===== config.mk =====
export PLATFORM = asap7
export DESIGN_NAME = ste_dice_game_ctrl
export DESIGN_NICKNAME = d
export VERILOG_FILES = /design/src/rtl/ste_dice_pkg.sv /design/src/rtl/ste_dice_result_collect.sv /design/src/rtl/ste_dice_game_ctrl.sv
export SDC_FILE = /design/constraint.sdc
export NUM_CORES = 1
export LEC_CHECK = 0
export ABC_AREA = 1
export ABC_CLOCK_PERIOD_IN_PS = 490
export BUFFER_PORTS_ARGS = -buffer_cell BUFx4_ASAP7_75t_R
export CAP_MARGIN = 15
export CORE_MARGIN = 0.75
export CORE_UTILIZATION = 35
export CORNER = TC
export DETAILED_ROUTE_END_ITERATION = 12
export PLACE_DENSITY_LB_ADDON = 0.2
export SLEW_MARGIN = 20
export SYNTH_ARGS = -nofsm -noshare
export SYNTH_HDL_FRONTEND = slang
export SYNTH_SLANG_ARGS = --single-unit

===== constraint.sdc =====
# times in ps, capacitances in fF
create_clock -name clk -period 490 [get_ports clk]
set_input_delay 24.5 -clock clk [delete_from_list [all_inputs] [get_ports clk]]
set_output_delay 24.5 -clock clk [all_outputs]
set_load 2 [all_outputs]

===== src/rtl/ste_dice_pkg.sv =====
// Shared types and constants for the two-player dice game controller.
package ste_dice_pkg;

  localparam int DICE_W  = 3;
  localparam int SCORE_W = 8;

  localparam logic [DICE_W-1:0] DICE_MIN = 3'd1;
  localparam logic [DICE_W-1:0] DICE_MAX = 3'd6;

  typedef enum logic [2:0] {
    GS_IDLE  = 3'd0,
    GS_FIRE  = 3'd1,
    GS_WAIT  = 3'd2,
    GS_ACCUM = 3'd3,
    GS_CHECK = 3'd4,
    GS_OVER  = 3'd5
  } ste_game_state_e;

  // A face value outside 1..6 counts as zero.
  function automatic logic [DICE_W-1:0] dice_clip(input logic [DICE_W-1:0] v);
    return ((v >= DICE_MIN) && (v <= DICE_MAX)) ? v : '0;
  endfunction

endpackage


===== src/rtl/ste_dice_result_collect.sv =====
// Collects per-die done pulses and results for one roll; provides the
// completion flag, the sum of captured faces and the doubles flag.
module ste_dice_result_collect
  import ste_dice_pkg::*;
#(
  parameter int NUM_DICE = 2
) (
  input  logic                         clk,
  input  logic                         reset_i,
  input  logic                         clear_i,
  input  logic                         arm_i,
  input  logic                         sample_i,
  input  logic [NUM_DICE-1:0]          dice_done_i,
  input  logic [DICE_W*NUM_DICE-1:0]   dice_dout_i,
  output logic                         all_done_o,
  output logic [SCORE_W-1:0]           sum_o,
  output logic                         doubles_o
);

  logic [NUM_DICE-1:0] r_mask;
  logic [DICE_W-1:0]   r_cap [NUM_DICE];
  logic [NUM_DICE-1:0] w_done_in;
  logic [SCORE_W-1:0]  w_sum;
  logic                w_same;

  assign w_done_in = sample_i ? dice_done_i : '0;

  // Includes pulses arriving this cycle, so the last done moves the FSM on
  // at the next edge and a done on the final timeout cycle still counts.
  assign all_done_o = &(r_mask | w_done_in);

  always_ff @(posedge clk) begin
    if (reset_i || clear_i) begin
      r_mask <= '0;
      for (int k = 0; k < NUM_DICE; k++) r_cap[k] <= '0;
    end else begin
      if (arm_i) r_mask <= '0;
      else       r_mask <= r_mask | w_done_in;
      for (int k = 0; k < NUM_DICE; k++) begin
        if (w_done_in[k]) r_cap[k] <= dice_clip(dice_dout_i[k*DICE_W +: DICE_W]);
      end
    end
  end

  always_comb begin
    w_sum  = '0;
    w_same = 1'b1;
    for (int k = 0; k < NUM_DICE; k++) begin
      w_sum = w_sum + SCORE_W'(r_cap[k]);
      if (r_cap[k] != r_cap[0]) w_same = 1'b0;
    end
  end

  assign sum_o     = w_sum;
  assign doubles_o = (NUM_DICE >= 2) && w_same;

endmodule


===== src/rtl/ste_dice_game_ctrl.sv =====
// Two-player turn scheduler: triggers the dice bank, collects results,
// keeps saturating scores, applies the doubles rule and declares a winner.
module ste_dice_game_ctrl
  import ste_dice_pkg::*;
#(
  parameter int         NUM_DICE       = 2,
  parameter logic [7:0] TARGET_SCORE   = 8'd50,
  parameter logic [9:0] TIMEOUT_CYCLES = 10'd1023
) (
  input  logic                       clk,
  input  logic                       reset_i,
  input  logic                       roll_req_i,
  input  logic                       new_game_i,
  output logic [NUM_DICE-1:0]        dice_trig_o,
  input  logic [NUM_DICE-1:0]        dice_done_i,
  input  logic [DICE_W*NUM_DICE-1:0] dice_dout_i,
  output logic                       busy_o,
  output logic                       cur_player_o,
  output logic [SCORE_W-1:0]         score0_o,
  output logic [SCORE_W-1:0]         score1_o,
  output logic [SCORE_W-1:0]         last_sum_o,
  output logic                       winner_valid_o,
  output logic                       winner_o,
  output logic                       timeout_o,
  output logic [2:0]                 dbg_state_o
);

  localparam logic [2:0] ST_IDLE  = 3'(GS_IDLE);
  localparam logic [2:0] ST_FIRE  = 3'(GS_FIRE);
  localparam logic [2:0] ST_WAIT  = 3'(GS_WAIT);
  localparam logic [2:0] ST_ACCUM = 3'(GS_ACCUM);
  localparam logic [2:0] ST_CHECK = 3'(GS_CHECK);
  localparam logic [2:0] ST_OVER  = 3'(GS_OVER);

  logic [2:0]         r_state;
  logic [9:0]         r_cnt;
  logic               r_player;
  logic [SCORE_W-1:0] r_score0;
  logic [SCORE_W-1:0] r_score1;
  logic [SCORE_W-1:0] r_last_sum;
  logic               r_win_valid;
  logic               r_winner;
  logic               r_timeout;

  logic               w_fire;
  logic               w_wait;
  logic               w_all_done;
  logic               w_doubles;
  logic [SCORE_W-1:0] w_sum;
  logic [SCORE_W-1:0] w_cur_score;
  logic [SCORE_W:0]   w_wide;
  logic [SCORE_W-1:0] w_new_score;

  assign w_fire = (r_state == ST_FIRE);
  assign w_wait = (r_state == ST_WAIT);

  // Dice protocol: each die gets a one-cycle trigger and answers later with
  // a one-cycle done pulse, its face on dice_dout_i valid in that same cycle.
  // There is no back-pressure; pulses outside WAIT are simply not sampled.
  ste_dice_result_collect #(
    .NUM_DICE (NUM_DICE)
  ) u_collect (
    .clk         (clk),
    .reset_i     (reset_i),
    .clear_i     (new_game_i),
    .arm_i       (w_fire),
    .sample_i    (w_wait),
    .dice_done_i (dice_done_i),
    .dice_dout_i (dice_dout_i),
    .all_done_o  (w_all_done),
    .sum_o       (w_sum),
    .doubles_o   (w_doubles)
  );

  assign w_cur_score = r_player ? r_score1 : r_score0;
  assign w_wide      = {1'b0, w_cur_score} + {1'b0, w_sum};
  assign w_new_score = w_wide[SCORE_W] ? {SCORE_W{1'b1}} : w_wide[SCORE_W-1:0];

  always_ff @(posedge clk) begin
    if (reset_i || new_game_i) begin
      r_state     <= ST_IDLE;
      r_cnt       <= '0;
      r_player    <= 1'b0;
      r_score0    <= '0;
      r_score1    <= '0;
      r_last_sum  <= '0;
      r_win_valid <= 1'b0;
      r_winner    <= 1'b0;
      r_timeout   <= 1'b0;
    end else begin
      case (r_state)
        ST_IDLE: begin
          if (roll_req_i) r_state <= ST_FIRE;
        end
        ST_FIRE: begin
          r_cnt   <= '0;
          r_state <= ST_WAIT;
        end
        ST_WAIT: begin
          r_cnt <= r_cnt + 10'd1;
          if (w_all_done) begin
            r_state <= ST_ACCUM;
          end else if (r_cnt == TIMEOUT_CYCLES - 10'd1) begin
            r_state   <= ST_IDLE;
            r_timeout <= 1'b1;
          end
        end
        ST_ACCUM: begin
          r_last_sum <= w_sum;
          if (r_player) r_score1 <= w_new_score;
          else          r_score0 <= w_new_score;
          r_state <= ST_CHECK;
        end
        ST_CHECK: begin
          if (w_cur_score >= TARGET_SCORE) begin
            r_winner    <= r_player;
            r_win_valid <= 1'b1;
            r_state     <= ST_OVER;
          end else begin
            if (!w_doubles) r_player <= ~r_player;
            r_state <= ST_IDLE;
          end
        end
        ST_OVER: begin
          r_state <= ST_OVER;
        end
        default: begin
          r_state <= ST_IDLE;
        end
      endcase
    end
  end

  assign dice_trig_o    = {NUM_DICE{w_fire}};
  assign busy_o         = (r_state != ST_IDLE) && (r_state != ST_OVER);
  assign cur_player_o   = r_player;
  assign score0_o       = r_score0;
  assign score1_o       = r_score1;
  assign last_sum_o     = r_last_sum;
  assign winner_valid_o = r_win_valid;
  assign winner_o       = r_winner;
  assign timeout_o      = r_timeout;
  assign dbg_state_o    = r_state;

endmodule

# Word level (Yosys, flattened, before mapping)
# Memories as Yosys holds them, arrays and structs flattened.
# Index checks and enable logic that the tools add are counted.
# W data, S select, Z words.
dict set report totals {
  ff_bits 43
  latchBits 0
  ram_bits 6
  mem_bits_ro 0
  output_inout_bits 34
  n_memories 1
}
# name depth width read_ports rd_ports_with_merged_regs wr line_no
set memory_table {}
lappend memory_table {u_collect.r_cap 2 3 2 0 2 ste_dice_result_collect.sv:21} ;# logic [DICE_W-1:0] r_cap [NUM_DICE];
dict set report op_classes {
  add_sub_neg 3
  mul 0
  n_div 0
  magnitude_cmp 5
  eq_ne 10
  n_shift 0
  mux 21
  n_bitwise 6
  reduce_logical 15
}
# op count
set ops {}
lappend ops {{$mux W3} 8}
lappend ops {{$pmux W10 S2} 1}
lappend ops {{$pmux W3 S6} 1}
lappend ops {{$mux W8} 2}
lappend ops {{$add A10 B1 Y10 const B} 1}
lappend ops {{$eq A10 B10 Y1 const B} 1}
lappend ops {{$reduce_and A2 Y1} 5}
lappend ops {{$add A8 B8 Y9} 1}
lappend ops {{$ge A8 B6 Y1 const B} 1}
lappend ops {{$mux W1} 8}
lappend ops {{$eq A3 B2 Y1 const B} 2}
lappend ops {{$eq A3 B3 Y1 const B} 2}
lappend ops {{$ge A3 B1 Y1 const B} 2}
lappend ops {{$le A3 B3 Y1 const B} 2}
lappend ops {{$ne A3 B3 Y1 const B} 2}
lappend ops {{$reduce_and A3 Y1} 2}
lappend ops {{$add A3 B3 Y4} 1}
lappend ops {{$eq A3 B1 Y1 const B} 1}
lappend ops {{$logic_and A1 B1 Y1} 3}
lappend ops {{$logic_not A3 Y1} 1}
lappend ops {{$ne A3 B3 Y1} 1}
lappend ops {{$not A1 Y1} 3}
lappend ops {{$reduce_bool A3 Y1} 1}
lappend ops {{$mux W2} 1}
lappend ops {{other kinds (6)} 7}

# Longest topological paths before layout
# Gate-level depths: netlist (run 1).
dict set report depth {
  word_depth 6
  depth_mapped 13
  mapped_depth_nobuf 12
}

# Hierarchy
# Synthesis (run 1) repeated with hierarchy kept, for this count alone.
dict set report hier_totals {
  cells_unflattened 447
  area_unflattened_um2 50.170
}
# module n_inst cells_each area_per_inst_um2 seq_area_each_um2
set modules_own_cells {}
lappend modules_own_cells {ste_dice_game_ctrl 1 371 41.495 11.956}
lappend modules_own_cells {ste_dice_result_collect 1 76 8.675 2.333}

# Least setup slack after synthesis (run 1)
# Ideal clock, no wire load.
dict set report synth_timing {
  kind {register -> register}
  from {memory u_collect.r_cap[0][0]}
  to {register r_score0[5], in the netlist score0_o[5]}
  arrival_ps 356.8
  slack_ps 112.6
  stages_incl_launch_ff 13
  synth_period_minus_slack_ps 377.4
  cell_sequence {DFFHQNx1 NOR2x1 INVx1 FAx1 INVx1 FAx1 AND3x1 OAI21x1 OAI21x1 AND3x1 BUFx6f NOR2x1 AOI21x1}
}
# item line_no
set synth_rtl {}
lappend synth_rtl {{start, declared} ste_dice_result_collect.sv:21}
lappend synth_rtl {{end signal, assigned} ste_dice_game_ctrl.sv:111} ;# else r_score0 <= w_new_score;
lappend synth_rtl {{end, declared} ste_dice_game_ctrl.sv:38} ;# logic [SCORE_W-1:0] r_score0;

==> results_dict.tcl, run 1 <==
set metrics [dict create \
    cts_sinks 45 \
    grt_pass1_wl_mm 1.178 \
    outcome "finished, final reports clean" \
    cts_resized 0 \
    cts_tree "done" \
    rsz0062_at_grt "false" \
    clk_pin_slew_ps 38 \
    synth-seq-area-share_pct 34.13 \
    io_buffers 41 \
    boundaryPins 46 \
    use_m4_pct 1.875 \
    final_cells 447 \
    ant_nets 0 \
    fill_cells 559 \
    cp.required_ps 533 \
    min_path_type "input port to flop" \
    gr-usage-m3_pct 11.72 \
    worstPathMaxFanout 6 \
    worstPathArrival_ps 462 \
    num_vias 2679 \
    post-cts-setup-buffers 0 \
    irDropWorstVdd_mv 1.553 \
    die-area_um2 143.5 \
    synth_cell_types 32 \
    rows 38 \
    period_needed_ps 419.2 \
    die_y_um 11.98 \
    dp.cells 434 \
    grt-busiest-layer "M2" \
    grt_pass1_vias 2545 \
    viasPerCell 5.993 \
    clk_latency_ps 58 \
    fmax_mhz 2386 \
    grt_max_degree 22 \
    grt_overflow_total 0 \
    gp_congestion 0.5281 \
    m2_usage_pct 14.43 \
    slew_viol_final 0 \
    synthCells 328 \
    synth_seq_cells 45 \
    final_hold_viol_count 0 \
    fin_worst_skew_ps 6.842 \
    drive_gt1_share_pct 26.68 \
    coreArea_um2 106.9 \
    initial_core_util_pct 35.96 \
    avgSynthCellArea_um2 0.1172 \
    hpwl_um 539.6 \
    die_width_um 11.98 \
    seq_area_um2 13.12 \
    end_kind "flop" \
    area_growth_pct 16.54 \
    post-route-period-util_pct 85.55 \
    slew_headroom_pct 66.07 \
    cap_violations 0 \
    drt-pass1-iter-count 3 \
    wirelength_um 689 \
    htreeDepth 2 \
    p_per_area_nw_per_um2 3998 \
    worst_slew_pin_slew_ps 108.6 \
    crit_type "flop to flop" \
    startpoint_type "flop" \
    n_antenna_cell 0 \
    nets 386 \
    mostFrequentLayoutCell "INVx1" \
    ys_warn_count 1 \
    setup_viol 0 \
    multiInputGateArea_um2 21.05 \
    mostFrequentLayoutCells "INVx1, DFFHQNx1, BUFx4" \
    grt_use_total_pct 6.155 \
    drt-initial-drc-count 30 \
    cts_made_buffers 5 \
    clock_path_buffers 2 \
    drc 0 \
    synthesis.area_um2 38.45 \
    cts_hold_buf 6 \
    wl_per_cell_um 1.541 \
    clk_root_buffer_cell "BUFx2" \
    p_leak_nw 43.98 \
    finalSetupTns_ps 0 \
]
## per-stage QoR
step                util, %  setup slack, ps  cell area [um^2]  power [W]  hold WS [ps]
floorplan                 -            112.6             38.58  0.0001244         32.53
global placement      40.89            79.04             43.73  0.0001287         53.10
detailed placement    40.89            72.25             43.73  0.0001287         52.86
CTS                   41.90            69.09             44.80  0.0001808         8.178
global route          41.90            45.11             44.80  0.0001852         6.558
finish                41.90            70.82             44.80  0.0001791         10.92
## metal layers
metal	routed length, um	vias up	part of all wire (%)
M5	23	0	3.3
M3	322	105	47
M1	-	1121	-
M6	0	0	0
M7	0	-	0
M4	42	35	6.1
M2	301	1418	44
## flip-flops by register name (all words and copies together) (netlist names)
name	cells
cur_player_o	1
u_collect.r_mask	2
u_collect.r_cap	6
winner_valid_o	1
r_cnt	10
timeout_o	1
last_sum_o	4
score1_o	8
score0_o	8
winner_o	1
dbg_state_o	3
## synth_stat cells (all sizes together)
cell type	instances	share of area, %
AND2	16	3.6
AND3	10	2.3
AND4	1	0.27
AO21	36	8.2
AO22	2	0.68
AO32	3	0.91
AOI21	24	7.3
AOI211	1	0.46
AOI22	1	0.38
AOI221	1	0.53
BUF	17	3.9
DFFHQN	45	34
FA	3	1.6
INV	61	7.1
MAJ	1	0.34
NAND2	35	8.0
NAND3	1	0.42
NOR2	25	5.7
NOR3	1	0.42
OA21	13	3.5
OA211	3	0.91
OAI21	9	2.7
OAI22	7	2.7
OR3	2	0.46
OR4	1	0.27
OR5	1	0.30
TIELO	1	0.11
XOR2	7	3.0
## layout make-up
cell class	instances	share of cell area (%)
clock buffer	6	1.269
clock inverter	1	0.1627
inverter	61	6.053
multi-input combinational	204	46.99
sequential	45	29.29
tap	76	4.946
tie	4	0.3905
timing repair buffer	50	10.90
## worst max-delay path: stages (launching register included)
cell and delay (ps):
DFFHQNx1 70, NOR2x1 23, INVx1 16, FAx1 51, INVx1 23, FAx1 42, AND3x1 37, OAI21x1 12
OAI21x1 25, AND3x1 59, NOR2x1 32, AOI21x1 16
## kinds of logic (layout without fill, tap and decap cells)
family	after synthesis	after routing	share of synthesized area, %
DFF	45	45	34.13
other	1	4	0.1138
adders and majority gates	4	4	1.934
and+or+nand+nor	93	93	21.69
buffers and inverters	78	118	11.00
xor gates and xnor gates	7	7	2.958
AOI/OAI and AO/OA	100	100	28.18
## worst paths after layout
kind / start / end / slack [ps] / cells past startpoint
max reg2reg: u_collect.r_cap[0][0] / score0_o[5] / 71 / 11
min reg2reg: r_cnt[8] / r_cnt[8] / 52 / 1
min: dice_dout_i[1] / u_collect.r_cap[0][1] / 11 / 4
max: u_collect.r_cap[0][0] / score0_o[5] / 71 / 11
## power breakdown
group          internal, W  switching (W)
registers         0.000108    0.000000458
logic           0.00000670     0.00000896
clock network    0.0000198      0.0000350
Power figures use the tool's default switching activity.
==> run 2, diff against run 1 <==
- ABC_AREA: 1 -> 0
==> results_dict.tcl, run 2 <==
set metrics [dict create \
    yosysMostFrequentCell "INVx1" \
    post-route-period-util_pct 81.52 \
    fin_ws_ps 90.56 \
    period_needed_ps 399.4 \
    outcome "finished, final reports clean" \
    crit_path_end "score1_o[5]" \
    avgSynthCellArea_um2 0.1190 \
    grt-busiest-layer "M2" \
    ys_warn_count 1 \
    die-area_um2 142.0 \
    synth_seq_cells 45 \
    min_path_type "input port to flop" \
    cts_resized 0 \
    ys.flop_type "DFFHQNx1" \
    finalPower_w 0.0001776 \
    r2r_end "score1_o[5]" \
    rsz0062_at_grt "false" \
    synth-seq-area-share_pct 34.56 \
    r2r_start "u_collect.r_cap[0][3]" \
    cts_hold_buf 7 \
    design_area_um2 44.15 \
    die_y_um 11.92 \
    grt_pass1_vias 2567 \
    p_per_area_nw_per_um2 4024 \
    synthesis.area_um2 37.97 \
    m2_usage_pct 14.74 \
    reg2reg_depth 9 \
    cts_sinks 45 \
    mostFrequentLayoutCell "INVx1" \
    irDropWorstVdd_mv 1.134 \
    use_m4_pct 1.708 \
    n_antenna_cell 0 \
    viasPerCell 6.287 \
    worstPathMaxFanout 11 \
    final_hold_viol_count 0 \
    gp_congestion 0.5470 \
    worstPathArrival_ps 454 \
    wl_per_cell_um 1.639 \
    grt_max_degree 33 \
    io_buffers 41 \
    drive_gt1_share_pct 37.88 \
    rows 38 \
    startpoint "u_collect.r_cap[0][3]" \
    fin_worst_skew_ps 5.103 \
    r2r_slack_ps 91 \
    yosysTopAreaCell "DFFHQNx1" \
    synth_common_cells "INVx1, DFFHQNx1, OR3x1, AO21x1, OA211x2" \
    cap_violations 0 \
    gr-usage-m3_pct 13.05 \
    grt_use_total_pct 6.402 \
    placed_area_um2 43.08 \
    drt-initial-drc-count 51 \
    coreArea_um2 106.4 \
    grt_pass1_wl_mm 1.180 \
    place_ws_ps 96.16 \
    end_kind "flop" \
    post-cts-setup-buffers 0 \
    synth_cell_types 34 \
    ant_nets 0 \
    cts_tree "done" \
    area_growth_pct 16.28 \
    crit_type "flop to flop" \
    startpoint_type "flop" \
    async_reset_ff_share_pct 0 \
    clock_path_buffers 2 \
    die_width_um 11.92 \
    clk_latency_ps 55 \
    p_leak_nw 45.38 \
    cp.required_ps 545 \
    num_vias 2735 \
    synth_top_area_share_pct 34.56 \
    regMostFlops "r_cnt" \
    initial_core_util_pct 35.69 \
    fmax_mhz 2504 \
    drc 0 \
    cts_made_buffers 5 \
    grt_overflow_total 0 \
    mostFrequentLayoutCells "INVx1, DFFHQNx1, BUFx4" \
    synthCells 319 \
    finalSetupTns_ps 0 \
    htreeDepth 2 \
    slew_headroom_pct 42.88 \
    hpwl_um 544.2 \
    drt-pass1-iter-count 2 \
    nets 374 \
    final_cells 435 \
    slew_viol_final 0 \
    clk_pin_slew_ps 39 \
    boundaryPins 46 \
    clk_root_buffer_cell "BUFx2" \
    wirelength_um 713 \
    synth.area.top_cells "DFFHQNx1, OR3x1, INVx1" \
    worst_slew_pin_slew_ps 182.8 \
    setup_viol 0 \
    dp.cells 421 \
    largest_reg_flops 10 \
]
run 2: worst min-delay path by stage:
stage | to | cells past startpoint | startpoint
3_5_place_dp | timeout_o | 1 | timeout_o
2_1_floorplan | u_collect.r_cap[0][0] | 1 | dice_dout_i[0]
3_3_place_gp | timeout_o | 1 | timeout_o
6_report | u_collect.r_mask[1] | 3 | dice_done_i[1]
5_1_grt | u_collect.r_mask[1] | 3 | dice_done_i[1]
4_1_cts | u_collect.r_mask[1] | 3 | dice_done_i[1]
run 2: logic make-up after synthesis:
family / share of synthesized area, %
flip-flops: 34.56
AND/OR/NAND/NOR: 25.42
AO/OA/AOI/OAI: 23.16
XOR/XNOR: 4.301
adder cells (fa/ha/maj): 2.304
buffers and inverters: 10.14
other: 0.1152
run 2: stage by stage:
stage                     utilization [%]  hold WS (ps)
after floorplan                         -         31.45
after global placement              40.50         54.04
after global routing                41.50        0.8844
after CTS                           41.50         2.313
after detailed placement            40.50         54.00
final                               41.50         3.727
run 2: final cells by class:
type | count | area, um^2
Inverter | 53 | 2.347
Sequential cell | 45 | 13.12
Tap cell | 76 | 2.216
Tie cell | 4 | 0.1750
Timing Repair Buffer | 49 | 4.782
Clock buffer | 7 | 0.5540
Multi-Input combinational cell | 201 | 20.95
Fill cell | 573 | 62.23
run 2: per-layer routing:
layer  vias to the layer above  routed length [um]
M7                           -                   0
M6                           0                   0
M5                           0                  22
M4                          30                  39
M3                         111                 350
M2                        1460                 300
M1                        1134                   -
run 2: worst max-delay path, stage by stage (launching register included):
cell and delay [ps]:
DFFHQNx1 70, OR2x2 32, FAx1 51, INVx1 23, FAx1 30, INVx1 15
MAJx2 30, AOI211x1 57, OR4x1 52, OA211x2 36
run 2: power by group:
group          switching, W  internal, W   total, W
clock             0.0000344    0.0000162  0.0000506
combinational    0.00000914   0.00000851  0.0000177
sequential       0.00000100     0.000108   0.000109
total             0.0000445     0.000133   0.000178
==> run 3, diff against run 2 <==
- ABC_CLOCK_PERIOD_IN_PS: 490 -> 330
- clock period: 490 -> 330 ps (I/O delays scaled with it)
==> results_dict.tcl, run 3 (synthesis gave the netlist of run 2 again) <==
set metrics [dict create \
    outcome "finished with violations" \
    violations "negative setup slack" \
    area_growth_pct 21.78 \
    irDropWorstVdd_mv 2.097 \
    finish.utilization_pct 43.46 \
    startpoint_type "flop" \
    wirelength_um 746 \
    slew_viol_final 0 \
    hpwl_um 570.4 \
    multiInputGateArea_um2 21.01 \
    slew_headroom_pct 62.12 \
    grt_overflow_total 0 \
    clk_root_buffer_cell "BUFx2" \
    ant_nets 0 \
    min_path_cells 3 \
    boundaryPins 46 \
    io_buffers 41 \
    die-area_um2 142.0 \
    period_needed_ps 364.9 \
    coreArea_um2 106.4 \
    cts_sinks 45 \
    gp_congestion 0.5348 \
    r2r_start "u_collect.r_cap[0][3]" \
    clock_path_buffers 2 \
    setup_viol 14 \
    n_antenna_cell 0 \
    swShare_pct 25.02 \
    post-route-period-util_pct 110.6 \
    finalPower_w 0.0002657 \
    final_hold_viol_count 0 \
    grt_pass1_wl_mm 1.185 \
    cts_tree "done" \
    worstPathMaxFanout 2 \
    fin_worst_skew_ps 5.471 \
    p_leak_nw 49.82 \
    num_vias 2825 \
    initial_core_util_pct 35.69 \
    worstPathArrival_ps 421 \
    drive_gt1_share_pct 41.47 \
    grt_pass1_vias 2664 \
    drt-initial-drc-count 50 \
    drt-pass1-iter-count 4 \
    seq_area_um2 13.12 \
    cts_made_buffers 5 \
    end_kind "flop" \
    viasPerCell 6.182 \
    die_width_um 11.92 \
    combPwrFrac_pct 10.9 \
    whs_endpoint "u_collect.r_cap[0][1]" \
    grt_max_degree 21 \
    fin_hold_ws_ps 3.182 \
    die_y_um 11.92 \
    worst_slew_pin_slew_ps 121.2 \
    min_path_type "input port to flop" \
    p_per_area_nw_per_um2 5747 \
    nets 396 \
    r2r_end "score0_o[5]" \
    clk_pin_slew_ps 37 \
    fmax_mhz 2741 \
    drc 0 \
    clk_latency_ps 56 \
    clkPwrFrac_pct 28.1 \
    mostFrequentLayoutCells "INVx1, DFFHQNx1, BUFx4" \
    fin_ws_ps -34.89 \
    cp.required_ps 386 \
    rsz0062_at_grt "true" \
    grt_use_total_pct 6.534 \
    sequentialPowerShare_pct 61.0 \
    post-cts-setup-buffers 0 \
    htreeDepth 2 \
    mostFrequentLayoutCell "INVx1" \
    cap_violations 0 \
    finalSetupTns_ps -259.7 \
    regMostFlops "r_cnt" \
    reg2reg_depth 9 \
    r2r_slack_ps -35 \
    largest_reg_flops 10 \
    worstHoldStart "dice_dout_i[1]" \
    internal_power_w 0.0001992 \
    crit_type "flop to flop" \
    rows 38 \
    fill_cells 553 \
    wl_per_cell_um 1.632 \
    p_sw_w 0.00006647 \
]
## run 3: worst max-delay path by stage
stage	start	to	slack (ps)	depth (start not counted)
5_1_grt	u_collect.r_cap[0][3]	score0_o[5]	-44	9
3_5_place_dp	u_collect.r_cap[0][3]	score0_o[3]	-35	9
4_1_cts	u_collect.r_cap[0][3]	score0_o[3]	-36	9
3_3_place_gp	u_collect.r_cap[0][0]	score0_o[3]	-33	9
6_report	u_collect.r_cap[0][3]	score0_o[5]	-35	9
2_1_floorplan	cur_player_o	score0_o[5]	-41	11
## run 3: repair_timing
action	4_1_cts	5_1_grt
endpoints found under the setup margin	16	16
pin swaps	2	3
hold buffers	9	3
gates resized for setup	2	0
endpoints found under the hold margin	9	3
## run 3: worst max-delay path, cell delays in order (launching register included)
cell      delay (ps)
DFFHQNx1          60
OR2x2             29
FAx1              46
INVx1             20
FAx1              39
FAx1              34
MAJx2             39
OR2x6             27
OR4x1             37
OA211x2           36
## run 3: area by class of cell
type                       count  area share (%)
tie                            4          0.3784
multi-input combinational    201           45.44
sequential                    45           28.38
timing repair buffer          71           14.73
clock buffer                   7           1.198
inverter                      53           5.077
tap                           76           4.793
## run 3: layer usage
metal  global-route usage [%]  wire length, um  vias up
M1                          -                -     1177
M2                      14.48              310     1505
M3                      13.92              377      117
M4                      1.592               40       26
M5                      1.589               17        0
M6                          0                0        0
M7                          0                0        -
## run 3: stage by stage
stage | std cells | area (um^2) | setup WS [ps]
detailed placement | 438 | 44.69 | -35.37
global placement | 438 | 44.69 | -32.80
floorplan | 322 | 38.16 | -41.25
global route | 457 | 46.23 | -44.30
finish | 457 | 46.23 | -34.89
CTS | 454 | 46.01 | -35.73
## run 3: power by group through the flow
stage	Combinational, W	Sequential [W]	Clock (W)
3_3_place_gp	0.0000266	0.000170	0
5_1_grt	0.0000304	0.000162	0.0000799
6_report	0.0000289	0.000162	0.0000748
2_1_floorplan	0.0000197	0.000169	0
3_5_place_dp	0.0000266	0.000170	0
4_1_cts	0.0000285	0.000162	0.0000761
